$ cat config.mk
export PLATFORM = asap7
export DESIGN_NAME = sobol_seq_ctrl
export DESIGN_NICKNAME = d
export VERILOG_FILES = /design/src/rtl/sobol_pkg.sv /design/src/rtl/sobol_cfg_regfile.sv /design/src/rtl/sobol_seq_ctrl.sv
export SDC_FILE = /design/constraint.sdc
export NUM_CORES = 1
export LEC_CHECK = 0
export BUFFER_PORTS_ARGS = -buffer_cell BUFx4_ASAP7_75t_R
export CAP_MARGIN = 20
export CORE_ASPECT_RATIO = 1.1
export CORE_MARGIN = 1
export CORE_UTILIZATION = 40
export CORNER = BC
export CTS_CLUSTER_DIAMETER = 40
export DETAILED_ROUTE_END_ITERATION = 10
export MAX_ROUTING_LAYER = M5
export PLACE_DENSITY = 0.62
export SLEW_MARGIN = 20
export SYNTH_ARGS = -nofsm -noshare
export SYNTH_HDL_FRONTEND = slang
export SYNTH_SLANG_ARGS = --single-unit
$ cat constraint.sdc
# times in ps, capacitances in fF
create_clock -name clk -period 652 [get_ports clk]
set_clock_uncertainty 15 [all_clocks]
set_input_delay 65.2 -clock clk [delete_from_list [all_inputs] [get_ports clk]]
set_output_delay 65.2 -clock clk [all_outputs]
set_load 0.5 [all_outputs]
$ cat src/rtl/sobol_pkg.sv
// rtl/sobol_pkg.sv - shared types and constants for the Sobol sequencer
package sobol_pkg;

  typedef enum logic [1:0] {
    S_IDLE = 2'd0,
    S_RUN  = 2'd1,
    S_GAP  = 2'd2,
    S_EMIT = 2'd3
  } state_t;

  localparam int SOBOL_W = 6;
  localparam int IDX_W   = 6;
  localparam int NUM_M   = 6;

  // Direction number m<k> (k = 1..6) occupies [m_lo(k) +: SOBOL_W] of a packed m word.
  function automatic int m_lo(input int k);
    return (k - 1) * SOBOL_W;
  endfunction

endpackage

$ cat src/rtl/sobol_cfg_regfile.sv
// rtl/sobol_cfg_regfile.sv - per-dimension direction-number storage
// Writes are dropped while locked; a same-cycle write is forwarded to the read port.
module sobol_cfg_regfile
  import sobol_pkg::*;
#(
  parameter int NDIM = 4,
  parameter int W    = SOBOL_W
) (
  input  logic                      clk,
  input  logic                      rst,
  input  logic                      lock,
  input  logic                      we,
  input  logic [$clog2(NDIM)-1:0]   waddr,
  input  logic [NUM_M*W-1:0]        wdata,
  input  logic [$clog2(NDIM)-1:0]   raddr,
  output logic [NUM_M*W-1:0]        rdata
);

  logic [NUM_M*W-1:0] m_reg [NDIM];
  logic               wr;

  assign wr = we && !lock && (int'(waddr) < NDIM);

  always_ff @(posedge clk or negedge rst) begin
    if (!rst) begin
      for (int i = 0; i < NDIM; i++) m_reg[i] <= '0;
    end else if (wr) begin
      m_reg[waddr] <= wdata;
    end
  end

  // Forwarding lets a start issued with a config write run on the new value.
  assign rdata = (wr && waddr == raddr) ? wdata : m_reg[raddr];

endmodule

$ cat src/rtl/sobol_seq_ctrl.sv
// rtl/sobol_seq_ctrl.sv - time-shares one Sobol step datapath across NDIM dimensions
// Walks dims per point index, captures each result, emits the assembled point.
module sobol_seq_ctrl
  import sobol_pkg::*;
#(
  parameter int NDIM    = 4,
  parameter int W       = SOBOL_W,
  parameter int TIMEOUT = 255
) (
  input  logic                     clk,
  input  logic                     rst,
  input  logic                     start,
  input  logic                     abort,
  input  logic [IDX_W-1:0]         num_pts,
  input  logic                     cfg_we,
  input  logic [$clog2(NDIM)-1:0]  cfg_dim,
  input  logic [NUM_M*W-1:0]       cfg_m,
  output logic                     unit_en,
  output logic [NUM_M*W-1:0]       unit_m,
  output logic [IDX_W-1:0]         unit_count,
  output logic [W-1:0]             unit_xprev,
  input  logic                     unit_valid,
  input  logic [W-1:0]             unit_x,
  output logic                     pt_valid,
  input  logic                     pt_ready,
  output logic [NDIM*W-1:0]        pt_data,
  output logic [IDX_W-1:0]         pt_index,
  output logic                     busy,
  output logic                     done,
  output logic                     err
);

  localparam int DW = $clog2(NDIM);
  localparam int TW = $clog2(TIMEOUT + 1);

  state_t           state, state_n;
  logic [IDX_W-1:0] idx, idx_n, npts, npts_n;
  logic [DW-1:0]    dim, dim_n;
  logic [TW-1:0]    wd, wd_n;
  logic [W-1:0]     x_reg [NDIM];
  logic             err_n, done_n, capture;
  logic [NUM_M*W-1:0] m_rd;

  sobol_cfg_regfile #(.NDIM(NDIM), .W(W)) u_cfg (
    .clk   (clk),
    .rst   (rst),
    .lock  (busy),
    .we    (cfg_we),
    .waddr (cfg_dim),
    .wdata (cfg_m),
    .raddr (dim_n),
    .rdata (m_rd)
  );

  always_comb begin
    state_n = state;
    idx_n   = idx;
    dim_n   = dim;
    npts_n  = npts;
    wd_n    = wd;
    err_n   = err;
    done_n  = 1'b0;
    capture = 1'b0;
    case (state)
      S_IDLE: begin
        if (start) begin
          err_n = 1'b0;
          if (num_pts == '0) begin
            done_n = 1'b1;
          end else begin
            npts_n  = num_pts;
            idx_n   = '0;
            dim_n   = '0;
            wd_n    = '0;
            state_n = S_RUN;
          end
        end
      end
      S_RUN: begin
        if (unit_valid) begin
          capture = 1'b1;
          state_n = S_GAP;
        end else if (wd == TW'(TIMEOUT - 1)) begin
          err_n   = 1'b1;
          done_n  = 1'b1;
          state_n = S_IDLE;
        end else begin
          wd_n = wd + TW'(1);
        end
      end
      S_GAP: begin
        wd_n = '0;
        if (dim == DW'(NDIM - 1)) begin
          state_n = S_EMIT;
        end else begin
          dim_n   = dim + DW'(1);
          state_n = S_RUN;
        end
      end
      S_EMIT: begin
        if (pt_ready) begin
          if (idx == npts - IDX_W'(1)) begin
            done_n  = 1'b1;
            state_n = S_IDLE;
          end else begin
            idx_n   = idx + IDX_W'(1);
            dim_n   = '0;
            wd_n    = '0;
            state_n = S_RUN;
          end
        end
      end
      default: state_n = S_IDLE;
    endcase
    // Abort overrides every same-cycle event: no capture, no done, no new error.
    if (abort && state != S_IDLE) begin
      state_n = S_IDLE;
      done_n  = 1'b0;
      capture = 1'b0;
      err_n   = err;
    end
  end

  always_ff @(posedge clk or negedge rst) begin
    if (!rst) begin
      state      <= S_IDLE;
      idx        <= '0;
      dim        <= '0;
      npts       <= '0;
      wd         <= '0;
      for (int i = 0; i < NDIM; i++) x_reg[i] <= '0;
      unit_en    <= 1'b0;
      unit_m     <= '0;
      unit_count <= '0;
      unit_xprev <= '0;
      pt_valid   <= 1'b0;
      pt_data    <= '0;
      pt_index   <= '0;
      busy       <= 1'b0;
      done       <= 1'b0;
      err        <= 1'b0;
    end else begin
      state    <= state_n;
      idx      <= idx_n;
      dim      <= dim_n;
      npts     <= npts_n;
      wd       <= wd_n;
      err      <= err_n;
      done     <= done_n;
      busy     <= (state_n != S_IDLE);
      unit_en  <= (state_n == S_RUN);
      pt_valid <= (state_n == S_EMIT);
      if (state_n == S_RUN) begin
        unit_m     <= m_rd;
        unit_count <= idx_n;
        unit_xprev <= (idx_n == '0) ? '0 : x_reg[dim_n];
      end
      if (capture) begin
        x_reg[dim]         <= unit_x;
        pt_data[dim*W +: W] <= unit_x;
      end
      if (state_n == S_EMIT && state != S_EMIT) pt_index <= idx;
    end
  end

endmodule
* Yosys cells after proc, flatten, opt, wreduce, memory -nomap -nowiden *
Cells that the tools add are included.

cells by class
  $add $sub $neg = 5
  $mul = 1
  magnitude comparators = 5
  equal/unequal tests = 17
  shifts and indexed selects = 2
  muxes and demuxes = 57
  bitwise operators = 5
  reduce and logical (&&, ||, !) cells = 16

operator list
  operator                                                   number
  bitwise mux 144 bit                                        1
  two-way mux 36 bit                                         4
  binary-select mux 36 bit (select 2 bit)                    1
  demux 36 bit (select 2 bit)                                1
  bitwise mux 24 bit                                         2
  two-way mux 6 bit                                          8
  two-way mux 8 bit                                          6
  negation 5 -> 34 bit                                       1
  variable shift 6 x 34 -> 24 bit (first input constant)     1
  variable part select 6 x 34 -> 24 bit                      1
  case mux 8 bit (4 select lines)                            1
  two-way mux 2 bit                                          12
  != test 2 bit (second input constant)                      8
  two-way mux 1 bit                                          14
  binary-select mux 6 bit (select 2 bit)                     1
  demux 6 bit (select 2 bit)                                 1
  zero test 6 bit                                            2
  case mux 6 bit (2 select lines)                            1
  greater-or-equal comparator 3 bit (second input constant)  3
  NOT 2 -> 3 bit                                             3
  adder 8 x 1 -> 8 bit (second input constant)               1
  == test 2 bit (second input constant)                      4
  == test 8 bit (second input constant)                      1
  case mux 2 bit (4 select lines)                            1
  other kinds (19)                                           29

word-level totals
  register bits = 275
  input bits = 57
  output and inout port bits = 83
  word-level logic and storage cells = 131

* Depth between registers and ports, before layout *
Gate-level depths: netlist of run 1.

  depth after elaboration = 10
  gate-level depth with buffers = 12
  mapped depth without buffers = 8

* Cells and area by module *
Synthesis of run 1 repeated with hierarchy kept, for this count alone.

unflattened totals
  cell total of the unflattened synthesis = 1,569
  area, all modules = 222.476 µm²

modules (own cells, without submodules)
  module             instances  cells an instance  area an instance (µm²)  sequential area each (µm²)
  sobol_cfg_regfile  1          928                128.464                 54.588
  sobol_seq_ctrl     1          641                94.012                  49.659

* Worst setup path after synthesis of run 1 *
OpenSTA, ideal clock, no wires.

  path type = flip-flop to flip-flop
  from = register wd[3]
  to = register unit_m[33]
  setup time = 14.9 ps
  data arrival time = 288.2 ps
  required time = 622.1 ps
  setup slack = 333.9 ps
  cell stages (with the launch flop) = 11
  path buffers = 2
  period minus slack after synthesis = 318.1 ps
  cells stage by stage = DFFASRHQNx1 OR4x1 OR4x1 AOI22x1 AO32x1 AO31x2 OR2x2 BUFx3 AO31x2 BUFx3 OA222x2

on the way
  longest elaborated chain between the ends = 6

RTL lines
  what                             line                   text
  start: declaration               sobol_seq_ctrl.sv:39   logic [TW-1:0] wd, wd_n;
  start signal: assignment         sobol_seq_ctrl.sv:147  wd <= wd_n;
  == test 8 bit                    sobol_seq_ctrl.sv:83   end else if (wd == TW'(TIMEOUT - 1)) begin
  two-way mux 2 bit                sobol_seq_ctrl.sv:83
  two-way mux 2 bit                sobol_seq_ctrl.sv:80   if (unit_valid) begin
  case mux 2 bit (4 select lines)  sobol_seq_ctrl.sv:64   case (state)
  two-way mux 2 bit                sobol_seq_ctrl.sv:116  if (abort && state != S_IDLE) begin
  == test 2 x 1 -> 1 bit           sobol_seq_ctrl.sv:153  if (state_n == S_RUN) begin
  end signal: assignment           sobol_seq_ctrl.sv:154  unit_m <= m_rd;
  end: declaration                 sobol_seq_ctrl.sv:19   output logic [NUM_M*W-1:0] unit_m,

No other way between the ends.
A chain may end at the register's enable or synchronous reset.

* Final worst setup path of run 1 *
  from = register idx[3]
  to = register unit_m[23]

on the way
  longest elaborated chain between the ends = 9
  elaborated cells between the ends (all ways) = 16
  those cells by class = eq/ne: 3; mux: 11; bitwise: 1; reduce/logical: 1

RTL lines
  what                                                    line                     text
  start: declaration                                      sobol_seq_ctrl.sv:37     logic [IDX_W-1:0] idx, idx_n, npts, npts_n;
  start signal: assignment                                sobol_seq_ctrl.sv:144    idx <= idx_n;
  == test 6 bit *                                         sobol_seq_ctrl.sv:102    if (idx == npts - IDX_W'(1)) begin
  two-way mux 2 bit                                       sobol_seq_ctrl.sv:102
  two-way mux 2 bit                                       sobol_seq_ctrl.sv:101    if (pt_ready) begin
  case mux 2 bit (3 select lines)                         sobol_seq_ctrl.sv:64
  NOT 2 -> 3 bit (implied by the code)                    sobol_cfg_regfile.sv:33  assign rdata = (wr && waddr == raddr) ? wdata : m_reg[raddr];
  binary-select mux 36 bit (select 2 bit)                 sobol_cfg_regfile.sv:33
  two-way mux 36 bit (implied by the code) (2 in series)  sobol_cfg_regfile.sv:33
  two-way mux 36 bit                                      sobol_cfg_regfile.sv:33

Mark *: on every way between the ends. The rest lies on a longest branch, timed or not. The select of a mux whose other input is x is not followed.

==> results of run 1 <==
==> Yosys cell counts, drive strengths merged, types with 6 or more instances <==
cell | count | area, sq um
OA21 | 17 | 1.74
AND2 | 24 | 2.10
INV | 119 | 5.21
XOR2 | 7 | 1.14
OAI22 | 6 | 0.875
AOI211 | 43 | 7.52
OA211 | 90 | 10.5
AOI21 | 44 | 5.13
DFFASRHQN | 275 | 104
NAND2 | 44 | 3.91
OAI21 | 32 | 3.73
OA221 | 7 | 1.63
XNOR2 | 6 | 1.01
AND3 | 20 | 1.76
OR3 | 12 | 1.05
NOR2 | 157 | 13.7
OR4 | 11 | 1.14
OR2 | 9 | 0.787
AO21 | 231 | 20.2
BUF | 109 | 8.19
OA222 | 28 | 4.90
==> power groups by stage <==
stage          registers (W)  clock network, W  logic, W
2_1_floorplan        0.00121                 0  0.000884
3_3_place_gp         0.00124                 0   0.00111
3_5_place_dp         0.00124                 0   0.00113
4_1_cts              0.00123          0.000477   0.00113
5_1_grt              0.00125          0.000494   0.00119
6_report             0.00123          0.000471   0.00113
==> layer usage <==
metal / wire, um / global-route usage (%)
M2: 1810 / 22.1
M3: 2210 / 17.7
M4: 352 / 1.67
M5: 124 / 1.88
M6: 0 / -
M7: 0 / -
==> cells by family (layout without fill, tap and decap cells) <==
logic type / Yosys count / count (layout) / share of synthesized area [%]
DFF: 275 / 275 / 51.1
and+or+nand+nor: 286 / 286 / 12.6
xor gates and xnor gates: 13 / 13 / 1.05
buffers and inverters: 228 / 305 / 6.57
AOI/OAI and AO/OA: 511 / 511 / 28.7
other: 1 / 275 / 0.0214
==> critical path, cell delays in order, from the launching register on <==
cell         delay (ps)
DFFASRHQNx1          70
XOR2x1               30
AO221x1              25
AND3x1               13
AOI221x1             20
BUFx3                52
OAI21x1              14
BUFx6f               42
XNOR2x1              32
OR4x2                74
OA221x2              52
==> metrics by stage <==
stage / utilization, % / hold slack (ps) / setup WS [ps] / power [W] / instances
after floorplan: - / 21.3 / 334 / 0.00209 / 1588
after global placement: 45.3 / 22.7 / 180 / 0.00235 / 1804
after detailed placement: 45.7 / 22.9 / 175 / 0.00237 / 1811
after CTS: 46.9 / 0.0743 / 169 / 0.00284 / 1839
after global routing: 46.9 / 0.0340 / 150 / 0.00293 / 1839
final: 46.9 / 2.75 / 171 / 0.00283 / 1839
==> cell type report <==
| type | instances | area (sq um) | share of cell area (%) |
|---|---|---|---|
| Clock buffer | 23 | 5.82 | 2.46 |
| Clock inverter | 3 | 0.248 | 0.105 |
| Inverter | 119 | 5.21 | 2.20 |
| Multi-Input combinational cell | 810 | 86.5 | 36.5 |
| Sequential cell | 275 | 104 | 44.0 |
| Tap cell | 174 | 5.07 | 2.14 |
| Tie cell | 275 | 12.0 | 5.08 |
| Timing Repair Buffer | 160 | 17.6 | 7.45 |
==> path summary, 6_finish.rpt <==
kind | from | endpoint | slack, ps | depth (start not counted)
max | idx[3] | unit_m[23] | 171 | 10
min | cfg_m[21] | u_cfg.m_reg[129] | 3 | 2
max reg2reg | idx[3] | unit_m[23] | 171 | 10
min reg2reg | x_reg[1] | x_reg[1] | 23 | 1
max in group asynchronous | rst | u_cfg.m_reg[143] | 469 | 2
min in group asynchronous | rst | pt_index[5] | 6 | 1
==> flow_summary.json, run 1 <==
{
  "worst_slew_pin_slew_ps": 233,
  "die-height_um": 25.7,
  "clock-root-buffer": "BUFx8",
  "cts_setup_buffers": 0,
  "vias": 13909,
  "dpl.hpwl_um": 2840,
  "fin_nets": 1714,
  "worstPathArrival_ps": 522,
  "dpl_cell_area_sq_um": 231,
  "cts_tree": "done",
  "fillers": 2580,
  "end_kind": "register",
  "area_growth_pct": 16.1,
  "path_max_fanout": 87,
  "io_pins": 140,
  "powerDensity_mw_per_mm2": 11900,
  "ys_types": 41,
  "drt-vias-per-instance": 7.56,
  "seq_power_share_pct": 43.5,
  "wirelength_um": 4500,
  "grt_max_degree": 123,
  "syn_inst": 1314,
  "p_sw_w": 0.000933,
  "grt_usage_pct": 11.5,
  "fin_area_sq_um": 237,
  "power_frac_comb_pct": 39.9,
  "max_freq_mhz": 2080,
  "drt_iter0_markers": 383,
  "clkTransAtPathRegs_ps": 18,
  "intPower_w": 0.00189,
  "synth_seq_area_share_pct": 51.1,
  "synthArstFlopShare_pct": 100,
  "layout_common_cells": "275 x DFFASRHQNx1, 275 x TIEHIx1, 231 x AO21x1",
  "ir_drop_mv": 4.28,
  "crit_required_ps": 693,
  "crit_type": "register to register",
  "ys_warn_count": 1,
  "grt_pass1_wl_um": 7070,
  "insertion_delay_ps": 66,
  "maxSlewViolCount": 0,
  "dieArea_sq_um": 605,
  "drcViolationCount": 0,
  "p_leak_nw": 112,
  "synth_area_sq_um": 204,
  "cts_buffers": 16,
  "synth.avg_cell_area_sq_um": 0.155,
  "synth-seq-cells": 275,
  "setup_violations": 0,
  "hold_viol": 0,
  "status": "complete, no violations",
  "drive_above_1_share_pct": 23.0,
  "rows": 87,
  "ant_nets": 0,
  "startpoint_type": "register",
  "synthFlopType": "DFFASRHQNx1",
  "portBuffers": 139,
  "gr-total-overflow": 0,
  "num_antenna_cells": 0,
  "post-route-period-util_pct": 73.7,
  "gp_congestion": 0.596,
  "core_area_sq_um": 505,
  "cap_violations": 0,
  "cts_max_path_buffers": 3,
  "htree_levels": 1,
  "start_util_pct": 40.4,
  "largest_reg_flops": 144,
  "hold_path_class": "input pin to register",
  "wl_per_cell_um": 2.45,
  "rsz0062_at_grt": "false",
  "ctsHoldBuffers": 2,
  "cts_sinks": 275,
  "fin_crit_ps": 481,
  "swShare_pct": 33.0,
  "grt_pass1_vias": 12841,
  "tns_ps": 0,
  "power_frac_clock_pct": 16.6,
  "die_w_um": 23.5,
  "first_pass_iters": 4,
  "max_slew_margin_pct": 27.1,
  "ctsResizeCount": 0
}
Power figures use the tool's default switching activity.
==> inputs of run 2 (changes only) <==
Settings changed: ABC_AREA set to 1, PLACE_DENSITY 0.62 to 0.64.
Clock period 652 ps to 400 ps, I/O delays scaled along.
==> flow_summary.json, run 2 <==
{
  "intPower_w": 0.00363,
  "synth_area_sq_um": 222,
  "cpPeakStageDelay_ps": 55,
  "wl_per_cell_um": 2.12,
  "worstPathArrival_ps": 417,
  "layout_common_cells": "275 x DFFASRHQNx1, 275 x TIEHIx1, 269 x NAND2x1",
  "synthFlopType": "DFFASRHQNx1",
  "synth.avg_cell_area_sq_um": 0.142,
  "regArea_sq_um": 104,
  "grt_pass1_vias": 14204,
  "gr-usage-m3_pct": 18.6,
  "cts_buffers": 17,
  "hold_path_end": "pt_data[8]",
  "grt_max_degree": 85,
  "worst_r2r_endpoint": "unit_m[17]",
  "hold_viol": 0,
  "area_growth_pct": 19.5,
  "fin_ws_ps": 17.3,
  "io_pins": 140,
  "status": "complete, no violations",
  "dr_wl_m3_um": 2380,
  "wirelength_um": 4750,
  "core_area_sq_um": 551,
  "wl_m2_um": 1900,
  "fin_nets": 2107,
  "path_max_fanout": 50,
  "r2r_setup_slack_ps": 17,
  "cp_slowest_cell": "DFFASRHQNx1",
  "ctsResizeCount": 0,
  "place_ws_ps": 24.4,
  "largest_reg_flops": 144,
  "hold_path_class": "input pin to register",
  "die-height_um": 26.7,
  "maxSlewViolCount": 0,
  "seq_power_share_pct": 32.3,
  "crit_type": "register to register",
  "cap_violations": 0,
  "first_pass_iters": 3,
  "die_w_um": 24.5,
  "insertion_delay_ps": 67,
  "yosysTopAreaCell": "DFFASRHQNx1",
  "drt_iter0_markers": 313,
  "grt-busiest-layer": "M2",
  "cts_max_path_buffers": 3,
  "synth_seq_area_share_pct": 47.0,
  "tns_ps": 0,
  "power_frac_clock_pct": 12.8,
  "startpoint_type": "register",
  "end_kind": "register",
  "max_freq_mhz": 2610,
  "gp_congestion": 0.594,
  "p_sw_w": 0.00268,
  "crit_chain": "INVx1, NOR2x1, INVx1, NAND2x1, NAND2x1, OAI21x1, NAND2x1, OAI21x1, AOI21x1, NOR2x2, BUFx6f, NOR2x1, OAI21x1, NAND2x1, NOR2x1, OAI21x1",
  "clkTransAtPathRegs_ps": 16,
  "use_m4_pct": 1.79,
  "ir_drop_mv": 8.95,
  "power_frac_comb_pct": 54.9,
  "syn_inst": 1566,
  "synthTopCellsByArea": "DFFASRHQNx1 47%, NAND2x1 11%, NOR2x1 8.8%",
  "max_slew_margin_pct": 46.5,
  "setup_violations": 0,
  "crit_required_ps": 435,
  "r2r_cells": 16,
  "rows": 91,
  "drt-vias-per-instance": 6.72,
  "portBuffers": 139,
  "gr-total-overflow": 0,
  "synth_most_common_cell": "DFFASRHQNx1",
  "synth-seq-cells": 275,
  "dpl.hpwl_um": 3180,
  "r2r_start": "idx[4]",
  "ys_types": 33,
  "finalPower_w": 0.00631,
  "yosysTopAreaCellShare_pct": 47.0,
  "min_path_cells": 4,
  "swShare_pct": 42.5,
  "powerDensity_mw_per_mm2": 23800,
  "post-route-period-util_pct": 95.7,
  "clock-root-buffer": "BUFx8",
  "drcViolationCount": 0,
  "hold_start": "unit_x[2]",
  "num_antenna_cells": 0,
  "fin_crit_ps": 383,
  "ys_warn_count": 1,
  "cts_tree": "done",
  "grt_usage_pct": 11.6,
  "htree_levels": 1,
  "p_leak_nw": 128,
  "use_m2_pct": 21.3,
  "cts_sinks": 275,
  "synthArstFlopShare_pct": 100,
  "dieArea_sq_um": 653,
  "yosys-top-cells-count": "275 x DFFASRHQNx1, 272 x NAND2x1, 224 x NOR2x1, 161 x INVx1, 151 x OAI21x1",
  "fillers": 2791,
  "dr_wl_m4_um": 359,
  "drive_above_1_share_pct": 24.3,
  "grt_pass1_wl_um": 7500,
  "vias": 15063,
  "ant_nets": 0,
  "multi_input_area_sq_um": 103,
  "rsz0062_at_grt": "false",
  "worst_slew_pin_slew_ps": 171,
  "start_util_pct": 40.3
}
## run 2: cell types whose count changed in the layout (fill, tap and decap cells not counted), moves of 36 or more
cell      change
NOR2x1       +67
OA211x2      -88
OAI21x1     +119
AO21x1      -152
BUFx2       +102
NAND2x1     +226
AOI211x1     -36
OA21x2      +130
INVx1        +42
## run 2: worst max-delay path by stage
stage,startpoint,endpoint,slack [ps]
after floorplan,idx[4],unit_m[25],76
after global routing,idx[4],unit_m[16],2
after CTS,npts[0],unit_m[17],19
after global placement,npts[0],unit_m[16],30
after detailed placement,npts[0],unit_m[16],24
final,idx[4],unit_m[17],17
## run 2: cell type report
cell class | instances | share of cell area [%]
timing repair buffer | 285 | 9.95
clock buffer | 27 | 2.32
inverter | 163 | 2.70
sequential | 275 | 39.3
clock inverter | 3 | 0.226
multi-input combinational | 1033 | 38.9
tie | 275 | 4.54
tap | 182 | 2.00
## run 2: worst max-delay path, delay by kind of cell (launching register included)
family,cells,cell delay [ps]
buf+inv,3,69
flops,1,55
simple gates,8,114
compound gates,5,85
## run 2: cell families (layout without fill, tap and decap cells)
family | after synthesis | after routing | share of synthesized area, %
simple gates | 569 | 569 | 23.6
compound gates | 454 | 454 | 22.1
flops | 275 | 275 | 47.0
buf+inv | 257 | 478 | 6.56
xor+xnor | 10 | 10 | 0.723
other cells | 1 | 275 | 0.0197
## run 2: metal layers
metal / part of all wire (%) / vias up
M1: - / 5673
M2: 40 / 8634
M3: 50 / 659
M4: 7.6 / 97
M5: 2.4 / 0
M6: 0 / 0
M7: 0 / -
## run 2: through the flow
stage / instances / hold WS (ps) / instance area, sq um / utilization [%]
2_1_floorplan: 1840 / 8.10 / 234 / -
6_report: 2243 / 2.57 / 265 / 48.1
3_5_place_dp: 2108 / 31.3 / 251 / 45.5
4_1_cts: 2238 / 0.278 / 265 / 48.1
5_1_grt: 2243 / 0.265 / 265 / 48.1
3_3_place_gp: 2108 / 31.0 / 251 / 45.5
## run 2: what timing repair did
action	in CTS	in global routing
endpoints found under the setup margin	0	3
setup buffers	0	4
endpoints found under the hold margin	292	1
hold buffers	100	1
## run 2: power by group through the flow
stage               clock network [W]  registers [W]  logic [W]
finish                       0.000809        0.00204    0.00346
global route                 0.000849        0.00206    0.00365
global placement                    0        0.00206    0.00340
detailed placement                  0        0.00206    0.00342
floorplan                           0        0.00202    0.00287
CTS                          0.000820        0.00204    0.00347
==> inputs of run 3 (changes only) <==
Settings changed: PLACE_DENSITY 0.64 to 0.62.
Clock period 400 ps to 380 ps, I/O delays scaled along.
==> flow_summary.json, run 3 (synthesis results as in run 2) <==
{
  "status": "complete, no violations",
  "intPower_w": 0.00381,
  "r2r_cells": 15,
  "startpoint_type": "register",
  "hold_viol": 0,
  "layout_common_cells": "275 x DFFASRHQNx1, 275 x TIEHIx1, 269 x NAND2x1",
  "seq_power_share_pct": 32.2,
  "die_w_um": 24.5,
  "drt_iter0_markers": 270,
  "power_frac_comb_pct": 54.9,
  "min_path_cells": 4,
  "wl_per_cell_um": 2.14,
  "cap_violations": 0,
  "ir_drop_mv": 8.79,
  "cts_max_path_buffers": 3,
  "gr-total-overflow": 0,
  "clkTransAtPathRegs_ps": 18,
  "portBuffers": 139,
  "ant_nets": 0,
  "area_growth_pct": 19.8,
  "clock-root-buffer": "BUFx8",
  "p_leak_nw": 129,
  "max_freq_mhz": 2730,
  "grt_pass1_vias": 14448,
  "crit_type": "register to register",
  "fin_util_pct": 48.2,
  "largest_reg_flops": 144,
  "drcViolationCount": 0,
  "cts_sinks": 275,
  "path_max_fanout": 18,
  "grt_pass1_wl_um": 7630,
  "p_sw_w": 0.00282,
  "cts_tree": "done",
  "vias": 15081,
  "max_slew_margin_pct": 27.8,
  "tns_ps": 0,
  "crit_required_ps": 413,
  "dieArea_sq_um": 653,
  "worst_slew_pin_slew_ps": 231,
  "ctsResizeCount": 0,
  "post-route-period-util_pct": 96.2,
  "power_frac_clock_pct": 12.9,
  "die-height_um": 26.7,
  "first_pass_iters": 4,
  "grt_max_degree": 60,
  "powerDensity_mw_per_mm2": 25000,
  "dpl.hpwl_um": 3240,
  "fin_nets": 2111,
  "core_area_sq_um": 551,
  "wirelength_um": 4800,
  "rsz0062_at_grt": "false",
  "grt_usage_pct": 11.8,
  "swShare_pct": 42.5,
  "setup_violations": 0,
  "insertion_delay_ps": 67,
  "finalPower_w": 0.00664,
  "cts_buffers": 17,
  "htree_levels": 1,
  "maxSlewViolCount": 0,
  "worstPathArrival_ps": 399,
  "hold_path_class": "input pin to register",
  "end_kind": "register",
  "rows": 91,
  "drive_above_1_share_pct": 24.4,
  "gp_congestion": 0.595,
  "cts_setup_buffers": 0,
  "fin_crit_ps": 366,
  "drt-vias-per-instance": 6.71,
  "io_pins": 140,
  "start_util_pct": 40.3,
  "num_antenna_cells": 0
}
run 3: cell types whose count changed in the layout (fill, tap and decap cells not counted), moves of 2 or more:
cell	change
BUFx12	+2
BUFx3	-6
BUFx6f	+6
BUFx8	-2
INVx3	+2
INVx5	+2
run 3: final cells by class:
type / count / area, sq um
multi-input combinational: 1033 / 103
inverter: 163 / 7.16
tie: 275 / 12.0
fill: 2878 / 285
clock inverter: 6 / 0.773
clock buffer: 23 / 5.98
timing repair buffer: 289 / 27.0
tap: 182 / 5.31
sequential: 275 / 104
run 3: critical path, stage by stage (launching register included):
cell	delay [ps]
DFFASRHQNx1	52
INVx1	26
NOR2x1	16
INVx1	10
NOR2x1	10
NOR2x1	10
AOI21x1	8
NAND2x1	13
OAI21x1	20
AOI21x1	18
NOR2x2	25
XOR2x2	31
NOR2x2	25
BUFx6f	28
NOR2x1	15
OAI21x1	11
run 3: per-layer routing:
metal | vias up | routed length, um | track usage (%)
M1 | 5680 | - | -
M2 | 8629 | 1910 | 21.6
M3 | 675 | 2430 | 19.1
M4 | 97 | 355 | 1.72
M5 | 0 | 107 | 1.56
M6 | 0 | 0 | -
M7 | - | 0 | -
run 3: power groups by stage:
stage	Sequential, W	Combinational [W]	Clock [W]
after floorplan	0.00212	0.00302	0
after global placement	0.00216	0.00359	0
after detailed placement	0.00216	0.00361	0
after CTS	0.00214	0.00366	0.000863
after global routing	0.00217	0.00384	0.000895
final	0.00214	0.00364	0.000854
run 3: path summary, 6_finish.rpt:
| check | start | end | slack (ps) |
|---|---|---|---|
| setup / recovery | idx[0] | unit_m[17] | 14 |
| hold / removal | unit_x[0] | pt_data[0] | 1 |
| setup reg to reg | idx[0] | unit_m[17] | 14 |
| hold reg to reg | wd[1] | wd[1] | 32 |
| max in group asynchronous | rst | u_cfg.m_reg[117] | 242 |
| min in group asynchronous | rst | u_cfg.m_reg[121] | 17 |
run 3: per-stage QoR:
stage          worst slack [ps]  hold slack, ps  std cells  cell area, sq um
2_1_floorplan              56.0            6.10       1840               234
3_3_place_gp               22.4            31.4       2112               251
3_5_place_dp               18.8            31.2       2112               251
4_1_cts                    14.4           0.637       2246               266
5_1_grt                   0.452            1.61       2246               266
6_report                   14.3            1.34       2246               266
run 3: timing repair:
item	4_1_cts	5_1_grt
setup endpoints to repair	0	0
hold endpoints to repair	278	0
hold buffers	105	0
